[config.mk]
export PLATFORM = asap7
export DESIGN_NAME = stage_id_hazard
export DESIGN_NICKNAME = d
export VERILOG_FILES = /design/src/rtl/stage_id_hazard.sv
export SDC_FILE = /design/constraint.sdc
export NUM_CORES = 2
export LEC_CHECK = 0
export BUFFER_PORTS_ARGS = -buffer_cell BUFx2_ASAP7_75t_R
export CAP_MARGIN = 20
export CORE_MARGIN = 1
export CORE_UTILIZATION = 53
export CORNER = WC
export CTS_CLUSTER_SIZE = 25
export DETAILED_ROUTE_END_ITERATION = 10
export GPL_ROUTABILITY_DRIVEN = 0
export GPL_TIMING_DRIVEN = 0
export PLACE_DENSITY = 0.75
export SETUP_SLACK_MARGIN = 40.0
export SYNTH_ARGS = -nofsm -noshare
export SYNTH_HDL_FRONTEND = slang
export SYNTH_SLANG_ARGS = --single-unit
[constraint.sdc]
# times in ps, capacitances in fF
create_clock -name clk -period 670 [get_ports clk]
set_clock_uncertainty 10 [all_clocks]
set_input_delay 33.5 -clock clk [delete_from_list [all_inputs] [get_ports clk]]
set_output_delay 33.5 -clock clk [all_outputs]
set_load 3 [all_outputs]
[src/rtl/stage_id_hazard.sv]
// MIPS decode stage: decodes one instruction per cycle, resolves operands through
// a prioritised bypass network, interlocks on load-use and registers the result for EX.
module stage_id_hazard #(
    parameter int NUM_FWD         = 2,
    parameter int STALL_CNT_WIDTH = 16
) (
    input  logic                       clk,
    input  logic                       rst,
    input  logic                       in_valid,
    output logic                       in_ready,
    input  logic [31:0]                in_instr,
    input  logic [31:0]                in_next_pc,
    input  logic                       flush,
    input  logic [NUM_FWD-1:0]         fwd_valid,
    input  logic [5*NUM_FWD-1:0]       fwd_addr,
    input  logic [32*NUM_FWD-1:0]      fwd_data,
    input  logic [NUM_FWD-1:0]         fwd_pending,
    input  logic [4:0]                 wb_addr,
    input  logic [31:0]                wb_data,
    output logic                       out_valid,
    input  logic                       out_ready,
    output logic [2:0]                 out_class,
    output logic [5:0]                 out_func,
    output logic [5:0]                 out_opcode,
    output logic [31:0]                out_rs_data,
    output logic [31:0]                out_rt_data,
    output logic [31:0]                out_imm,
    output logic [4:0]                 out_wb_addr,
    output logic [31:0]                out_branch_dest,
    output logic [31:0]                out_link,
    output logic [STALL_CNT_WIDTH-1:0] stall_cnt
);

    typedef enum logic [2:0] {
        CLS_ALU_R   = 3'd0,
        CLS_ALU_I   = 3'd1,
        CLS_LOAD    = 3'd2,
        CLS_STORE   = 3'd3,
        CLS_BRANCH  = 3'd4,
        CLS_JUMP    = 3'd5,
        CLS_INVALID = 3'd7
    } cls_e;

    logic [31:0] rf [32];

    logic [5:0]  opcode, func;
    logic [4:0]  rs, rt, rd;
    logic [31:0] imm_sx, imm_zx, br_target, j_target;

    cls_e        d_cls;
    logic [5:0]  d_func;
    logic [31:0] d_imm, d_dest, d_link;
    logic [4:0]  d_wb;
    logic [1:0]  src_used;

    logic [1:0][4:0]  src_addr;
    logic [1:0][31:0] src_data;
    logic [1:0]       src_pend;
    logic             stall, accept;

    assign opcode    = in_instr[31:26];
    assign rs        = in_instr[25:21];
    assign rt        = in_instr[20:16];
    assign rd        = in_instr[15:11];
    assign func      = in_instr[5:0];
    assign imm_sx    = {{16{in_instr[15]}}, in_instr[15:0]};
    assign imm_zx    = {16'h0000, in_instr[15:0]};
    assign br_target = in_next_pc + {imm_sx[29:0], 2'b00};
    assign j_target  = {in_next_pc[31:28], in_instr[25:0], 2'b00};

    always_comb begin
        d_cls    = CLS_INVALID;
        d_func   = '0;
        d_imm    = '0;
        d_wb     = '0;
        d_dest   = '0;
        d_link   = '0;
        src_used = 2'b00;
        case (opcode)
            6'h00: begin
                src_used = 2'b01;
                if (func == 6'h08) begin
                    d_cls = CLS_JUMP;
                end else if (func == 6'h09) begin
                    d_cls  = CLS_JUMP;
                    d_wb   = rd;
                    d_link = in_next_pc + 32'd4;
                end else begin
                    d_cls    = CLS_ALU_R;
                    d_func   = func;
                    d_wb     = rd;
                    src_used = 2'b11;
                end
            end
            6'h02, 6'h03: begin
                d_cls  = CLS_JUMP;
                d_dest = j_target;
                if (opcode == 6'h03) begin
                    d_wb   = 5'd31;
                    d_link = in_next_pc + 32'd4;
                end
            end
            6'h01, 6'h07: begin
                if ((opcode == 6'h01 && rt == 5'd1) || (opcode == 6'h07 && rt == 5'd0)) begin
                    d_cls    = CLS_BRANCH;
                    d_imm    = imm_sx;
                    d_dest   = br_target;
                    src_used = 2'b01;
                end
            end
            6'h04, 6'h05: begin
                d_cls    = CLS_BRANCH;
                d_imm    = imm_sx;
                d_dest   = br_target;
                src_used = 2'b11;
            end
            6'h09, 6'h0d, 6'h0f: begin
                d_cls    = CLS_ALU_I;
                d_wb     = rt;
                src_used = 2'b01;
                d_imm    = (opcode == 6'h09) ? imm_sx :
                           (opcode == 6'h0d) ? imm_zx : {in_instr[15:0], 16'h0000};
            end
            6'h23: begin
                d_cls    = CLS_LOAD;
                d_imm    = imm_sx;
                d_wb     = rt;
                src_used = 2'b01;
            end
            6'h2b: begin
                d_cls    = CLS_STORE;
                d_imm    = imm_sx;
                src_used = 2'b11;
            end
            default: ;
        endcase
    end

    assign src_addr[0] = rs;
    assign src_addr[1] = rt;

    // Sources are scanned oldest-first so the youngest matching one overwrites last and wins.
    always_comb begin
        src_data = '0;
        src_pend = '0;
        for (int unsigned s = 0; s < 2; s++) begin
            src_data[s] = (wb_addr == src_addr[s]) ? wb_data : rf[src_addr[s]];
            src_pend[s] = 1'b0;
            for (int unsigned k = 0; k < NUM_FWD; k++) begin
                if (fwd_valid[NUM_FWD-1-k] && fwd_addr[5*(NUM_FWD-1-k) +: 5] == src_addr[s]) begin
                    src_data[s] = fwd_data[32*(NUM_FWD-1-k) +: 32];
                    src_pend[s] = fwd_pending[NUM_FWD-1-k];
                end
            end
            if (!src_used[s] || src_addr[s] == 5'd0) begin
                src_data[s] = '0;
                src_pend[s] = 1'b0;
            end
        end
    end

    assign stall    = |src_pend;
    assign in_ready = !rst && !stall && (!out_valid || out_ready);
    assign accept   = in_valid && in_ready;

    always_ff @(posedge clk) begin
        if (rst) begin
            out_valid       <= 1'b0;
            out_class       <= '0;
            out_func        <= '0;
            out_opcode      <= '0;
            out_rs_data     <= '0;
            out_rt_data     <= '0;
            out_imm         <= '0;
            out_wb_addr     <= '0;
            out_branch_dest <= '0;
            out_link        <= '0;
            stall_cnt       <= '0;
        end else begin
            if (flush) begin
                out_valid <= 1'b0;
            end else if (accept) begin
                out_valid       <= 1'b1;
                out_class       <= d_cls;
                out_func        <= d_func;
                out_opcode      <= opcode;
                out_rs_data     <= src_data[0];
                out_rt_data     <= src_data[1];
                out_imm         <= d_imm;
                out_wb_addr     <= d_wb;
                out_branch_dest <= d_dest;
                out_link        <= d_link;
            end else if (out_ready) begin
                out_valid <= 1'b0;
            end
            if (in_valid && stall && !flush && stall_cnt != '1) begin
                stall_cnt <= stall_cnt + 1'b1;
            end
        end
    end

    always_ff @(posedge clk) begin
        if (rst) begin
            for (int unsigned i = 0; i < 32; i++) begin
                rf[i] <= '0;
            end
        end else if (wb_addr != 5'd0) begin
            rf[wb_addr] <= wb_data;
        end
    end

endmodule

==> results_dict.tcl <==
set metrics [dict create \
    rsz0062_at_grt "true" \
    dr_total_vias 110000 \
    dieArea_mm2 0.00223 \
    status "complete, but fails checks" \
    slew_viol_final 0 \
    drc 0 \
    ys_warn_count 1 \
    min_to "rf[25][12]" \
    root_buffer "BUFx16f" \
    cts_max_level 3 \
    intPower_w 0.00302 \
    grt_use_m3_pct 47.9 \
    r2r-end "out_rs_data[16]" \
    path_class "in2reg" \
    overflow 0 \
    netSwitchingFraction_pct 28.6 \
    row_count 167 \
    synthTopCellsByArea "DFFHQNx1 (32%), OA211x2 (11%), OA21x2 (9.5%)" \
    min-delay-path-class "in2reg" \
    detail_route.wl_per_cell_um 5.34 \
    critPathMaxFanout 10 \
    post-route-min-period_ps 683 \
    synth_cell_types 51 \
    synth_nets 9274 \
    drive_gt1_share_pct 42.2 \
    critPathLaunchType "input port" \
    synthCells 9089 \
    worstReg2RegStart "rf[17][16]" \
    seq_power_share_pct 41.1 \
    p_comb_share_pct 21.0 \
    hpwl_mm 42.2 \
    async_flop_share_pct 0 \
    whs_ps 7.25 \
    cts_buffers 70 \
    busiest_layer "M3" \
    power_w 0.00426 \
    whs_path_depth 3 \
    totalWireLength_mm 54.9 \
    dp.cells 9854 \
    crit_path_end_kind "flop" \
    clk_pin_slew_ps 23 \
    ant_nets 0 \
    clk_latency_ps 149 \
    yosysTopAreaCell "DFFHQNx1" \
    fmax_mhz 1460 \
    seq_area_frac_synth_pct 32.1 \
    clkPwrFrac_pct 37.9 \
    cts_setup_buffers 0 \
    cts_tree "done" \
    clock_path_buffers 3 \
    io_buffers 347 \
    grt_use_m4_pct 21.0 \
    nNetsFinal 9992 \
    synth-seq-cells 1189 \
    drv_cap 0 \
    p_per_area_mw_per_mm2 3610 \
    slew_headroom_pct 31.2 \
    violations "negative setup slack" \
    grt_pass1_wl_mm 69.2 \
    synth_flop_cell "DFFHQNx1" \
    antenna_cells 0 \
    reg2regPathDepth 11 \
    start_util_pct 53.1 \
    leakage_nw 16700 \
    cp.arrival_ps 805 \
    avgViaCountPerCell 10.7 \
    p_sw_w 0.00122 \
    firstDrtPassIters 8 \
    core_mm2 0.00204 \
    worst_slack_ps -13.5 \
    grt_max_degree 26 \
    crit_required_ps 792 \
    setup_viol 9 \
    drt_iter0_drc 4990 \
    grt_pass1_vias 86100 \
    worstMarginPinSlew_ps 220 \
    timing.final.hold_violations 0 \
    grtUsagem2_pct 47.9 \
    die_x_um 47.2 \
    layout.cells.non_filler 10300 \
    die_h_um 47.2 \
    syn-cell-area_mm2 0.00108 \
    grt_usage_pct 27.9 \
    io_pins 382 \
    finalSetupTns_ps -68.2 \
    syn2layout_area_growth_pct 9.20 \
    min_from "wb_data[12]" \
    synth_area_per_cell_um2 0.119 \
    ir_worst_vdd_mv 2.61 \
    period_share_pct 102 \
    yosysTopAreaCellShare_pct 32.1 \
    rrSetupSlack_ps 29 \
    clock-sinks 1189 \
]
cell usage in the layout, fill, tap and decap left out, types with 8 or more instances in the layout:
master,instances
BUFx16f,9
OR3x1,682
AO32x1,106
NOR3x1,12
OR4x1,28
MAJx2,10
INVx1,913
BUFx4f,23
OA211x2,1034
AO33x2,8
XOR2x2,50
BUFx3,93
AND3x1,217
AO22x1,33
BUFx2,1601
AOI21x1,11
OR2x2,32
XNOR2x2,57
NOR2x1,64
AO221x1,92
AND2x2,86
XNOR2x1,8
AO21x1,406
AND4x1,14
INVx3,8
OAI21x1,874
DFFHQNx1,1189
BUFx24,69
BUFx6f,22
OA21x2,1006
NAND2x1,1010
worst max-delay path by stage:
stage / slack [ps] / depth (start not counted) / to / startpoint
4_1_cts: 41 / 11 / out_rt_data[17] / in_instr[18]
3_5_place_dp: -107 / 11 / out_rt_data[17] / in_instr[18]
3_3_place_gp: -110 / 11 / out_rt_data[17] / in_instr[18]
5_1_grt: 27 / 14 / out_rs_data[18] / in_instr[22]
6_report: -13 / 11 / out_rt_data[15] / in_instr[18]
2_1_floorplan: 93 / 12 / out_branch_dest[26] / in_instr[0]
cell type report:
type	count	area, um2
clock inverters	24	3.92
clock buffers	102	36.2
well taps	418	12.2
flip-flops and latches	1189	347
plain buffers	1077	82.2
multi-input cells	5907	613
fillers	10500	854
repair buffers	646	47.1
inverters	916	40.1
sequential cells by signal, indices dropped and copies added (netlist names):
signal,flops
out_rt_data,32
out_rs_data,32
stall_cnt,16
out_branch_dest,32
out_wb_addr,5
out_link,32
out_class,3
rf,992
out_imm,32
out_opcode,6
out_func,6
out_valid,1
cell families after synthesis:
group | Yosys count | share of synthesized area [%]
adder cells (fa/ha/maj) | 11 | 0.140
AND/OR/NAND/NOR | 2181 | 17.9
XOR/XNOR | 116 | 1.73
buffers and inverters | 1993 | 11.3
flip-flops | 1189 | 32.1
AO/OA/AOI/OAI | 3599 | 36.8
per-stage QoR:
step | cell area (um2) | util [%] | worst slack [ps]
floorplan | 1080 | - | 93.4
global placement | 1120 | 55.0 | -110
CTS | 1180 | 58.0 | 40.6
detailed placement | 1120 | 55.0 | -107
finish | 1180 | 58.0 | -13.5
global route | 1180 | 58.0 | 27.4
worst max-delay path: stages:
cell and delay [ps]:
BUFx2 85, INVx2 60, BUFx2 82, BUFx2 88, BUFx2 82, OR3x1 56, AND3x1 54, OR3x1 70
AO221x1 66, OA211x2 67, OA21x2 37
synth_stat cells, types with 10 or more instances:
cell,instances
AND3x1,217
AND4x1,14
NAND2x1,1010
AND2x2,86
BUFx6f,22
BUFx2,952
OR2x2,32
NOR3x1,12
MAJx2,10
NOR2x1,64
AO32x1,106
AO21x1,406
XOR2x2,50
OA211x2,1034
AO22x1,33
AOI21x1,11
OAI21x1,874
BUFx3,89
OR3x1,682
DFFHQNx1,1189
OR4x1,28
OA21x2,1006
BUFx4f,13
XNOR2x2,57
AO221x1,92
INVx1,915
repair_timing:
action / CTS / global route
gates resized for setup: 0 / 7
hold endpoints to repair: 179 / 0
endpoints found under the setup margin: 0 / 35
hold buffers: 299 / 0
metal layers:
metal / wire length [um] / vias up
M4: 12000 / 5069
M7: 385 / -
M2: 12300 / 54600
M1: - / 32900
M3: 21400 / 15400
M6: 1790 / 328
M5: 7120 / 1299
power by group through the flow:
stage               Clock, W  Sequential, W  Combinational, W
floorplan                  0        0.00180          0.000562
global placement           0        0.00181          0.000795
detailed placement         0        0.00181          0.000800
CTS                  0.00159        0.00175          0.000828
global route         0.00164        0.00175          0.000864
finish               0.00161        0.00175          0.000893
Power figures use the tool's default switching activity.
